`src/rtl/fetch_unit.sv`:
```
// Instruction fetch stage: drives the PC to instruction memory and registers the returned word.
// One-cycle fetch latency; stall holds everything; a redirect costs one bubble; an out-of-range PC is a sticky fault.
module fetch_unit #(
  parameter logic [31:0] RESET_PC  = 32'd0,
  parameter int          MEM_BYTES = 512
) (
  input  logic        clk,
  input  logic        reset,
  input  logic        stall,
  input  logic        jump,
  input  logic [25:0] jump_target,
  input  logic        branch_taken,
  input  logic [31:0] branch_base,
  input  logic [15:0] branch_offset,
  input  logic [31:0] instruction,
  output logic [31:0] counter,
  output logic [31:0] if_instruction,
  output logic [31:0] if_pc_plus4,
  output logic        if_valid,
  output logic        fetch_fault
);

  typedef enum logic [1:0] {
    BOOT  = 2'd0,
    RUN   = 2'd1,
    FAULT = 2'd2
  } state_t;

  localparam logic [31:0] MEM_LIMIT = 32'(MEM_BYTES);

  state_t      state;
  logic [31:0] pc_plus4;
  logic [31:0] branch_pc;
  logic [31:0] next_pc;
  logic        redirect;
  logic        out_of_range;

  assign pc_plus4  = counter + 32'd4;
  assign branch_pc = branch_base + {{14{branch_offset[15]}}, branch_offset, 2'b00};
  assign redirect  = jump | branch_taken;

  // Priority: jump over branch over stall over sequential fetch.
  always_comb begin
    next_pc = pc_plus4;
    if (jump)
      next_pc = {counter[31:28], jump_target, 2'b00};
    else if (branch_taken)
      next_pc = branch_pc;
    else if (stall)
      next_pc = counter;
  end

  assign out_of_range = (next_pc >= MEM_LIMIT);

  always_ff @(posedge clk) begin
    if (reset) begin
      state          <= BOOT;
      counter        <= RESET_PC;
      if_instruction <= 32'd0;
      if_pc_plus4    <= 32'd0;
      if_valid       <= 1'b0;
      fetch_fault    <= 1'b0;
    end else begin
      case (state)
        BOOT: begin
          if_valid <= 1'b0;
          state    <= RUN;
        end
        RUN: begin
          if (out_of_range) begin
            // The offending PC is never presented to memory; counter keeps the last legal value.
            if_valid    <= 1'b0;
            fetch_fault <= 1'b1;
            state       <= FAULT;
          end else if (redirect) begin
            counter  <= next_pc;
            if_valid <= 1'b0;
          end else if (!stall) begin
            counter        <= next_pc;
            if_instruction <= instruction;
            if_pc_plus4    <= pc_plus4;
            if_valid       <= 1'b1;
          end
        end
        FAULT: begin
          if_valid    <= 1'b0;
          fetch_fault <= 1'b1;
        end
        default: begin
          state    <= FAULT;
          if_valid <= 1'b0;
        end
      endcase
    end
  end

endmodule

```
`config.mk`:
```
export PLATFORM = asap7
export DESIGN_NAME = fetch_unit
export DESIGN_NICKNAME = d
export VERILOG_FILES = /design/src/rtl/fetch_unit.sv
export SDC_FILE = /design/constraint.sdc
export NUM_CORES = 1
export LEC_CHECK = 0
export BUFFER_PORTS_ARGS = -buffer_cell BUFx2_ASAP7_75t_R
export CAP_MARGIN = 20
export CORE_MARGIN = 1
export CORE_UTILIZATION = 25
export CORNER = TC
export CTS_BUF_LIST = BUFx8_ASAP7_75t_R
export DETAILED_ROUTE_END_ITERATION = 8
export GPL_ROUTABILITY_DRIVEN = 0
export PLACE_DENSITY = 0.51
export RECOVER_POWER = 50
export SYNTH_ARGS = -nofsm -noshare
export SYNTH_HDL_FRONTEND = slang
export SYNTH_SLANG_ARGS = --single-unit
export TNS_END_PERCENT = 20
```
`constraint.sdc`:
```
# times in ps, capacitances in fF
create_clock -name clk -period 1435 [get_ports clk]
set_input_delay 143.5 -clock clk [delete_from_list [all_inputs] [get_ports clk]]
set_output_delay 143.5 -clock clk [all_outputs]
set_load 10 [all_outputs]
```
==> results of run 1 <==
==> where the power goes <==
part / total [mW] / internal [mW] / switching, mW
logic: 0.0566 / 0.0255 / 0.0310
clock network: 0.0534 / 0.0235 / 0.0299
registers: 0.0829 / 0.0826 / 0.000294
total: 0.193 / 0.132 / 0.0612
==> per-stage QoR <==
stage | hold slack (ps) | std cells | setup slack [ps] | instance area [um^2] | util
6_report | 55.3 | 1321 | 628 | 135 | 0.288
5_1_grt | 58.8 | 1321 | 610 | 135 | 0.288
4_1_cts | 55.8 | 1321 | 644 | 135 | 0.288
3_5_place_dp | 54.7 | 1305 | 590 | 133 | 0.284
3_3_place_gp | 54.8 | 1305 | 598 | 133 | 0.284
2_1_floorplan | 52.5 | 1000 | 821 | 118 | -
==> synth_stat cells (2+ instances only) <==
library cell,n
INVx1,130
DFFHQNx1,100
OR3x1,82
OA211x2,73
BUFx2,56
AO21x1,53
NOR2x1,51
AND2x2,47
NAND2x1,39
AND3x1,38
XNOR2x2,31
XOR2x2,31
AND4x1,28
OA21x2,28
OR4x1,22
AO221x1,21
OAI21x1,21
OR2x2,19
AOI21x1,17
AO32x1,14
OR5x1,11
AOI211x1,10
MAJx2,9
AND5x1,8
NAND3x1,8
AO22x1,7
AO31x2,7
BUFx6f,7
AOI221x1,6
BUFx3,5
NOR3x1,5
AO211x2,2
AO33x2,2
AOI22x1,2
OAI22x1,2
XNOR2x1,2
==> metal layers <==
| layer | up-vias | part of all wire | global-route usage | wire [um] |
|---|---|---|---|---|
| M7 | - | 0 | 0 | 0 |
| M2 | 5450 | 0.42 | 0.178 | 1500 |
| M6 | 0 | 0 | 0 | 0 |
| M1 | 3878 | - | - | - |
| M4 | 103 | 0.10 | 0.0250 | 374 |
| M3 | 599 | 0.43 | 0.133 | 1550 |
| M5 | 2 | 0.041 | 0.0212 | 146 |
==> sequential cells by signal, summed over array words and instances, names as in the netlist <==
signal / cells
counter: 32
fetch_fault: 1
if_instruction: 32
if_pc_plus4: 32
if_valid: 1
state: 2
==> worst max path at each step <==
stage / start / end / slack, ps / cells past startpoint
after global routing: branch_taken / counter[28]$_SDFFE_PP0P_ / 610 / 12
after detailed placement: branch_taken / counter[31]$_SDFFE_PP0P_ / 590 / 12
after global placement: branch_taken / counter[25]$_SDFFE_PP0P_ / 598 / 12
final: branch_taken / counter[28]$_SDFFE_PP0P_ / 628 / 12
after floorplan: branch_offset[0] / if_instruction[10]$_SDFFE_PP0P_ / 821 / 15
after CTS: branch_taken / counter[28]$_SDFFE_PP0P_ / 644 / 12
==> final cells by class <==
class / count / share of cell area
clock inverters: 7 / 0.00399
inverters: 130 / 0.0422
repair buffers: 213 / 0.115
multi-input cells: 702 / 0.577
flip-flops and latches: 100 / 0.216
clock buffers: 9 / 0.0116
well taps: 160 / 0.0345
==> worst max-delay path: cells and delay by family <==
| kind | cells | cell delay [ps] |
|---|---|---|
| compound gates | 4 | 262 |
| buf+inv | 3 | 172 |
| simple gates | 5 | 240 |
==> kinds of logic after synthesis <==
family | Yosys count
AO/OA/AOI/OAI | 268
XOR/XNOR | 64
adder cells (fa/ha/maj) | 10
buffers and inverters | 198
flip-flops | 100
AND/OR/NAND/NOR | 360
==> run_results.csv, run 1 <==
group,metric,value,unit
outcome,status,"completed",
synthesis,synth_xor_area_frac,0.0870,
grt,grt-ovfl-total,0,
hold_path,hold_path_class,"reg -> reg",
cells_and_area,final_layout_size_suffix_gt1_frac,0.415,
synthesis,yosysTopAreaCellShare,0.246,
timing,fin_crit_sh,0.563,
hold_path,hp-start,"counter[31]$_SDFFE_PP0P_",
die,chipWidth,23.8,um
route,drc,0,
timing,worst-slew-pin-transition,254,ps
timing,finalHoldViolations,0,
timing,finalSetupTns,0,ps
worst_setup_path,critPathArrivalTime,855,ps
timing,slew_viol_final,0,
cells_and_area,syn2layout_area_growth,14.2,%
synthesis,synthArstFlopShare,0,
synthesis,yosysTopAreaCell,"DFFHQNx1",
die,initial_core_util,0.252,
clock_tree,clockBufferDepth,2,
worst_setup_path,critPathCaptureType,"register",
timing,finalSetupViolations,0,
job,cap_violations,0,
worst_setup_path,worstPathRequired,1482,ps
cells_and_area,fin_nets,1268,
placement,numPortBuffers,208,
synthesis,synth_comb_area_leader,"simple AND/OR/NAND/NOR gates",
clock_tree,cts_tree,"done",
worst_setup_path,critPathMaxStageDelay,134,ps
grt,grt_pass1_wl,5180,um
clock_tree,cts.sinks,100,
die,std_cell_rows,80,
worst_setup_path,crit_fanout,40,
route,dr.pass1.iters,4,
placement,post-dp-hpwl,2800,um
timing,skew,4.27,ps
cells_and_area,final_cell_mix,"208 x BUFx2, 131 x INVx1, 100 x DFFHQNx1",
clock_tree,htree_levels,3,
synthesis,synth_compound_area_frac,0.275,
synthesis,syn-instance-count,1000,
synthesis,synth_area_per_cell,0.118,um^2
grt,grt_max_degree,80,
cells_and_area,antennaDiodeCount,0,
worst_setup_path,r2r-start,"counter[2]$_SDFFE_PP0P_",
cells_and_area,layout_commonest_cell,"BUFx2",
synthesis,syn_area,118,um^2
pwr,irDropWorstVdd,1.07,mV
clock_tree,cts_resized,0,
cells_and_area,register_area,29.2,um^2
worst_setup_path,cpMaxStageDelayCell,"AO21x1",
die,die-area,565,um^2
route,drtIter0Drc,216,
clock_tree,cts_hold_buffers,0,
timing,post-route-min-period,807,ps
pwr,power.leakage,118,nW
worst_setup_path,cp_common_cell,"AND5x1",
clock_tree,clk_pin_slew_worst_paths,20,ps
synthesis,ys_ff_latch,100,
route,wl_per_cell,2.70,um
grt,grt_usage,0.0728,
worst_setup_path,ff2ff_path_depth,11,
pwr,power.density,1430,nW/um^2
synthesis,yosysWarnings,1,
die,core_region_area,469,um^2
synthesis,synth_flop_cell,"DFFHQNx1",
route,vias,10000,
grt,grt_pass1_vias,8870,
worst_setup_path,crit_chain,"BUFx2 -> BUFx3 -> INVx1 -> OA211x2 -> OR4x1 -> AO21x1 -> OAI21x1 -> AND5x1 -> AND5x1 -> AND5x1 -> AO21x1 -> NOR2x1",
timing,rsz0062_at_grt,"no",
worst_setup_path,crit_type,"in -> reg",
worst_setup_path,start_kind,"primary input",
worst_setup_path,r2r_slack,733,ps
synthesis,synthTopCellsByArea,"DFFHQNx1 25%, OA211x2 7.2%, OR3x1 6.1%, INVx1 4.8%, XNOR2x2 4.2%",
clock_tree,clkLatencyLatePin,57,ps
die,die_h,23.8,um
synthesis,yosys.area_share.simple,0.285,
route,ant_nets,0,
cells_and_area,multi_input_area,78.0,um^2
clock_tree,clock-root-buffer,"BUFx8",
worst_setup_path,r2r_end,"counter[28]$_SDFFE_PP0P_",
cells_and_area,fillers,2236,
hold_path,min_path_cells,1,
pwr,total_power,0.193,mW
synthesis,yosysUniqueCellTypes,42,
synthesis,syn-num-nets,1112,
route,viasPerCell,7.59,
timing,relSlewSlack,0.206,
synthesis,synth_adder_area_share,0.0117,
clock_tree,cts_setup_buffers,0,
timing,clock.fmax,1240,MHz
route,drt_wl_total,3570,um
hold_path,holdPathEnd,"counter[31]$_SDFFE_PP0P_",
synthesis,synth_seq_area_share,0.246,
die,io_pins,209,
clock_tree,cts_buffers,9,
(Power assumes the default switching activity.)
==> run 2, diff against run 1 <==
- ABC_AREA: default -> 1
- PLACE_DENSITY: 0.51 -> 0.52
- clock period: 1435 -> 660 ps (I/O delays scaled with it)
==> run 2 against run 1 <==
Net effect: wire length up 0.62%; core utilization is 0.076 points lower; largest cell class unchanged; first-iteration DRC count fell by 38%; largest power group unchanged.
==> run_results.csv, run 2 <==
group,metric,value,unit
pwr,pwr-share-comb,0.342,
clock_tree,cts_hold_buffers,0,
worst_setup_path,crit_type,"reg -> reg",
cells_and_area,antennaDiodeCount,0,
synthesis,yosysTopAreaCellShare,0.208,
cells_and_area,syn2layout_area_growth,13.8,%
route,wl_per_cell,2.29,um
cells_and_area,fillers,2557,
timing,clock.fmax,1750,MHz
pwr,power_frac_seq,0.392,
die,io_pins,209,
timing,skew,4.90,ps
synthesis,syn_area,140,um^2
grt,grt-ovfl-total,0,
cells_and_area,fin_area,160,um^2
timing,finalSetupViolations,0,
cells_and_area,largestRegisters,"counter (32), if_instruction (32), if_pc_plus4 (32)",
timing,finalHoldViolations,0,
synthesis,synth_most_common_cell,"INVx1",
cells_and_area,layout_commonest_cell,"BUFx2",
synthesis,synth_flop_cell,"DFFHQNx1",
grt,grt_max_degree,57,
synthesis,yosysTopAreaCell,"DFFHQNx1",
worst_setup_path,critPathMaxStageDelay,68,ps
die,die_h,25.7,um
timing,worst-slew-pin-transition,223,ps
worst_setup_path,critPathCaptureType,"register",
route,viasPerCell,6.69,
timing,slew_viol_final,0,
clock_tree,clockBufferDepth,2,
die,initial_core_util,0.253,
hold_path,hold_path_class,"in -> reg",
worst_setup_path,start_kind,"register",
route,drt_wl_total,3590,um
route,vias,10500,
clock_tree,cts_setup_buffers,0,
clock_tree,cts.sinks,100,
clock_tree,cts_tree,"done",
pwr,swShare,0.373,
job,cap_violations,0,
route,drtIter0Drc,133,
worst_setup_path,cp_common_cell,"NOR2x1",
cells_and_area,final_cell_mix,"207 x BUFx2, 201 x INVx1, 152 x AOI21x1",
cells_and_area,fin_nets,1504,
worst_setup_path,critPathTopFamily,"simple AND/OR/NAND/NOR gates",
die,core_region_area,556,um^2
worst_setup_path,crit_chain,"NOR2x1 -> NAND2x2 -> NOR2x2 -> NAND2x2 -> NOR2x1 -> AND3x1 -> NAND2x1 -> NAND2x1 -> INVx1 -> OAI21x1 -> AOI21x1 -> AOI21x1 -> NOR2x1 -> NAND2x1 -> NOR2x1 -> NAND3x2 -> NOR2x2 -> BUFx6f -> NOR3x1",
synthesis,yosysWarnings,1,
clock_tree,clk_pin_slew_worst_paths,21,ps
clock_tree,htree_levels,3,
placement,place_area,157,um^2
clock_tree,clkLatencyLatePin,59,ps
pwr,internal-power,0.288,mW
cells_and_area,utilization,0.288,
synthesis,synth_seq_area_share,0.208,
pwr,total_power,0.459,mW
synthesis,yosys-top-cells-count,"203 x INVx1, 152 x AOI21x1, 131 x OAI21x1",
synthesis,synthTopCellsByArea,"DFFHQNx1 21%, AOI21x1 13%, OAI21x1 11%, NOR2x1 6.9%, NAND2x1 6.8%",
worst_setup_path,crit_fanout,23,
placement,numPortBuffers,208,
worst_setup_path,worstPathRequired,701,ps
synthesis,syn-instance-count,1216,
synthesis,synthArstFlopShare,0,
die,die-area,660,um^2
cells_and_area,final_layout_size_suffix_gt1_frac,0.304,
grt,grt_usage,0.0654,
synthesis,ys_ff_latch,100,
grt,grt_pass1_wl,5460,um
timing,finalSetupTns,0,ps
die,std_cell_rows,87,
synthesis,syn-num-nets,1328,
timing,relSlewSlack,0.303,
placement,post-dp-hpwl,3010,um
clock_tree,cts_buffers,9,
worst_setup_path,cpMaxStageDelayCell,"DFFHQNx1",
cells_and_area,register_area,29.2,um^2
timing,rsz0062_at_grt,"no",
pwr,p_switching,0.171,mW
clock_tree,cts_resized,0,
pwr,power.leakage,130,nW
worst_setup_path,critPathArrivalTime,612,ps
route,ant_nets,0,
timing,fin_hold_ws,36.6,ps
die,chipWidth,25.7,um
synthesis,synth_area_per_cell,0.115,um^2
timing,post-route-min-period,570,ps
synthesis,yosysUniqueCellTypes,32,
pwr,p_clk_frac,0.266,
route,drc,0,
grt,grt_pass1_vias,9619,
cells_and_area,multi_input_area,97.1,um^2
worst_setup_path,path_buf_inv,2,
timing,fin_crit_sh,0.864,
pwr,irDropWorstVdd,1.17,mV
pwr,power.density,2870,nW/um^2
outcome,status,"completed",
route,dr.pass1.iters,3,
clock_tree,clock-root-buffer,"BUFx8",
[run 2: cells by family (layout without fill, tap and decap cells)]
group                    count (synthesis)  count (layout)  share of synthesized area
XOR/XNOR                                47              47                     0.0537
AND/OR/NAND/NOR                        419             419                      0.330
adder cells (fa/ha/maj)                  1               1                    0.00145
buffers and inverters                  267             447                      0.101
flip-flops                             100             100                      0.208
AO/OA/AOI/OAI                          382             382                      0.307
[run 2: layout make-up]
class                           instances  area share
Clock buffer                            9     0.00985
Clock inverter                          6     0.00511
Inverter                              208      0.0577
Multi-Input combinational cell        849       0.608
Sequential cell                       100       0.182
Tap cell                              174      0.0317
Timing Repair Buffer                  224       0.106
[run 2: layer usage]
metal	track usage	routed length [um]	up-vias	part of all wire
M1	-	-	4258	-
M2	0.160	1600	5720	0.45
M3	0.123	1630	443	0.45
M4	0.0224	275	90	0.077
M5	0.0133	79	0	0.022
M6	0	0	0	0
M7	0	0	-	0
[run 2: power groups by stage]
stage	logic [mW]	clock network, mW	registers [mW]
global route	0.166	0.130	0.180
CTS	0.159	0.125	0.180
detailed placement	0.158	0	0.187
global placement	0.158	0	0.187
floorplan	0.127	0	0.187
finish	0.157	0.122	0.180
[run 2: per-stage QoR]
| stage | cells | worst slack [ps] |
|---|---|---|
| floorplan | 1216 | 146 |
| global placement | 1555 | 63.4 |
| detailed placement | 1555 | 61.1 |
| CTS | 1570 | 117 |
| global route | 1570 | 65.7 |
| finish | 1570 | 89.7 |
[run 2: final timing paths]
path                             from                              to  slack [ps]  depth (start not counted)
max           counter[2]$_SDFFE_PP0P_    if_pc_plus4[11]$_SDFFE_PP0P_          90                         19
min                    instruction[0]  if_instruction[0]$_SDFFE_PP0P_          37                          3
max reg2reg   counter[2]$_SDFFE_PP0P_    if_pc_plus4[11]$_SDFFE_PP0P_          90                         19
min reg2reg  fetch_fault$_SDFFE_PP0P_        fetch_fault$_SDFFE_PP0P_          54                          1
[run 2: tightest hold or removal path: cells and delay by family]
| family | cells | cell delay (ps) |
|---|---|---|
| and+or+nand+nor | 1 | 16 |
| buffers and inverters | 1 | 16 |
| AOI/OAI and AO/OA | 1 | 10 |
==> run 3, diff against run 2 <==
- CTS_BUF_LIST: BUFx8_ASAP7_75t_R -> BUFx4_ASAP7_75t_R
==> run 3 against run 2 <==
Net effect: fmax is 0.30% lower; clock-buffer cell count stayed put; wire length is 0.39% higher; clock power is 19% lower; sequential power hardly changed; final cell count stayed put; highest routed layer unchanged; first-iteration DRC count is 17% lower; register-to-register slack worse by 2 ps; global-route usage hardly changed.
==> run_results.csv, run 3 (synthesis gave the netlist of run 2 again) <==
group,metric,value,unit
outcome,status,"completed",
timing,clock.fmax,1750,MHz
route,drt_wl_total,3600,um
grt,grt_max_degree,57,
pwr,swShare,0.390,
cells_and_area,fin_area,159,um^2
cells_and_area,largestRegisters,"counter (32), if_instruction (32), if_pc_plus4 (32)",
die,std_cell_rows,87,
cells_and_area,multi_input_area,97.1,um^2
hold_path,hold_path_class,"in -> reg",
worst_setup_path,worstPathRequired,714,ps
clock_tree,htree_levels,3,
route,drtIter0Drc,110,
worst_setup_path,critPathCaptureType,"register",
grt,grt_pass1_vias,9613,
die,io_pins,209,
worst_setup_path,r2r_end,"if_pc_plus4[11]$_SDFFE_PP0P_",
timing,skew,5.84,ps
clock_tree,clkLatencyLatePin,71,ps
worst_setup_path,r2r-start,"counter[2]$_SDFFE_PP0P_",
clock_tree,clk_pin_slew_worst_paths,33,ps
clock_tree,cts_buffers,9,
cells_and_area,layout_commonest_cell,"BUFx2",
timing,rsz0062_at_grt,"no",
route,wl_m2,1610,um
placement,numPortBuffers,208,
cells_and_area,final_cell_mix,"207 x BUFx2, 201 x INVx1, 152 x AOI21x1",
pwr,internal-power,0.266,mW
clock_tree,cts_tree,"done",
clock_tree,cts.sinks,100,
timing,finalSetupViolations,0,
cells_and_area,syn2layout_area_growth,13.3,%
die,initial_core_util,0.253,
route,wl_per_cell,2.29,um
cells_and_area,final_layout_size_suffix_gt1_frac,0.304,
die,core_region_area,556,um^2
worst_setup_path,crit_type,"reg -> reg",
grt,grt_usage,0.0655,
worst_setup_path,r2r_slack,88,ps
worst_setup_path,worstSetupStartpoint,"counter[2]$_SDFFE_PP0P_",
cells_and_area,fin_cells,1570,
route,wl_m3,1640,um
die,die_h,25.7,um
grt,grt_pass1_wl,5460,um
placement,post-dp-hpwl,3010,um
timing,fin_crit_sh,0.867,
placement,dp.cells,1555,
worst_setup_path,start_kind,"register",
timing,post-route-min-period,572,ps
timing,relSlewSlack,0.289,
worst_setup_path,ff2ff_path_depth,19,
clock_tree,clockBufferDepth,2,
route,ant_nets,0,
worst_setup_path,crit_path_end,"if_pc_plus4[11]$_SDFFE_PP0P_",
pwr,p_clk_frac,0.227,
cells_and_area,register_area,29.2,um^2
route,route.m4.wl,272,um
route,drc,0,
pwr,power.density,2730,nW/um^2
pwr,power.leakage,129,nW
route,viasPerCell,6.67,
pwr,irDropWorstVdd,1.02,mV
pwr,power_frac_seq,0.412,
job,cap_violations,0,
timing,finalHoldViolations,0,
timing,slew_viol_final,0,
placement,place_area,157,um^2
placement,place_worst_setup_slack,61.1,ps
clock_tree,cts_setup_buffers,0,
timing,fin_ws,87.9,ps
route,dr.pass1.iters,3,
die,chipWidth,25.7,um
clock_tree,cts_hold_buffers,0,
timing,finalSetupTns,0,ps
cells_and_area,fillers,2558,
worst_setup_path,critPathArrivalTime,627,ps
pwr,pwr-share-comb,0.361,
die,die-area,660,um^2
route,vias,10500,
clock_tree,clock-root-buffer,"BUFx4",
cells_and_area,fin_nets,1504,
timing,worst-slew-pin-transition,228,ps
worst_setup_path,crit_fanout,23,
cells_and_area,antennaDiodeCount,0,
grt,grt-ovfl-total,0,
clock_tree,cts_resized,0,
pwr,p_switching,0.170,mW
run 3: layout make-up:
type                       instances  share of cell area
timing repair buffer             224               0.106
tap                              174              0.0319
clock buffer                       9             0.00577
inverter                         208              0.0579
multi-input combinational        849               0.610
clock inverter                     6             0.00513
sequential                       100               0.183
run 3: per-layer routing:
layer	up-vias	part of all wire	global-route usage
M5	0	0.024	0.0153
M6	0	0	0
M1	4257	-	-
M3	451	0.45	0.123
M4	89	0.075	0.0210
M7	-	0	0
M2	5676	0.45	0.160
run 3: per-stage QoR:
stage,power [mW],hold WS [ps],util
floorplan,0.315,51.9,-
global placement,0.345,53.1,0.283
detailed placement,0.346,54.3,0.283
CTS,0.439,15.5,0.287
global route,0.452,12.8,0.286
finish,0.435,20.5,0.286
run 3: power by group through the flow:
| stage | clock network [mW] | registers, mW | logic [mW] |
|---|---|---|---|
| 3_3_place_gp | 0 | 0.187 | 0.158 |
| 6_report | 0.0989 | 0.179 | 0.157 |
| 4_1_cts | 0.102 | 0.179 | 0.159 |
| 2_1_floorplan | 0 | 0.187 | 0.127 |
| 3_5_place_dp | 0 | 0.187 | 0.158 |
| 5_1_grt | 0.107 | 0.179 | 0.166 |
run 3: worst min-delay path by stage:
stage | startpoint | endpoint | slack, ps | cells after the start
3_3_place_gp | state[1]$_SDFFE_PP0P_ | state[1]$_SDFFE_PP0P_ | 53 | 1
4_1_cts | instruction[0] | if_instruction[0]$_SDFFE_PP0P_ | 16 | 3
6_report | instruction[14] | if_instruction[14]$_SDFFE_PP0P_ | 21 | 3
5_1_grt | instruction[0] | if_instruction[0]$_SDFFE_PP0P_ | 13 | 3
2_1_floorplan | fetch_fault$_SDFFE_PP0P_ | fetch_fault$_SDFFE_PP0P_ | 52 | 1
3_5_place_dp | state[1]$_SDFFE_PP0P_ | state[1]$_SDFFE_PP0P_ | 54 | 1
run 3: critical path: stages (launching register included):
cell and delay, ps:
DFFHQNx1 71, NOR2x1 31, NAND2x2 19, NOR2x2 21
NAND2x2 17, NOR2x1 38, AND3x1 50, NAND2x1 24
NAND2x1 21, INVx1 13, OAI21x1 14, AOI21x1 15
AOI21x1 23, NOR2x1 20, NAND2x1 15, NOR2x1 18
NAND3x2 27, NOR2x2 15, BUFx6f 39, NOR3x1 22
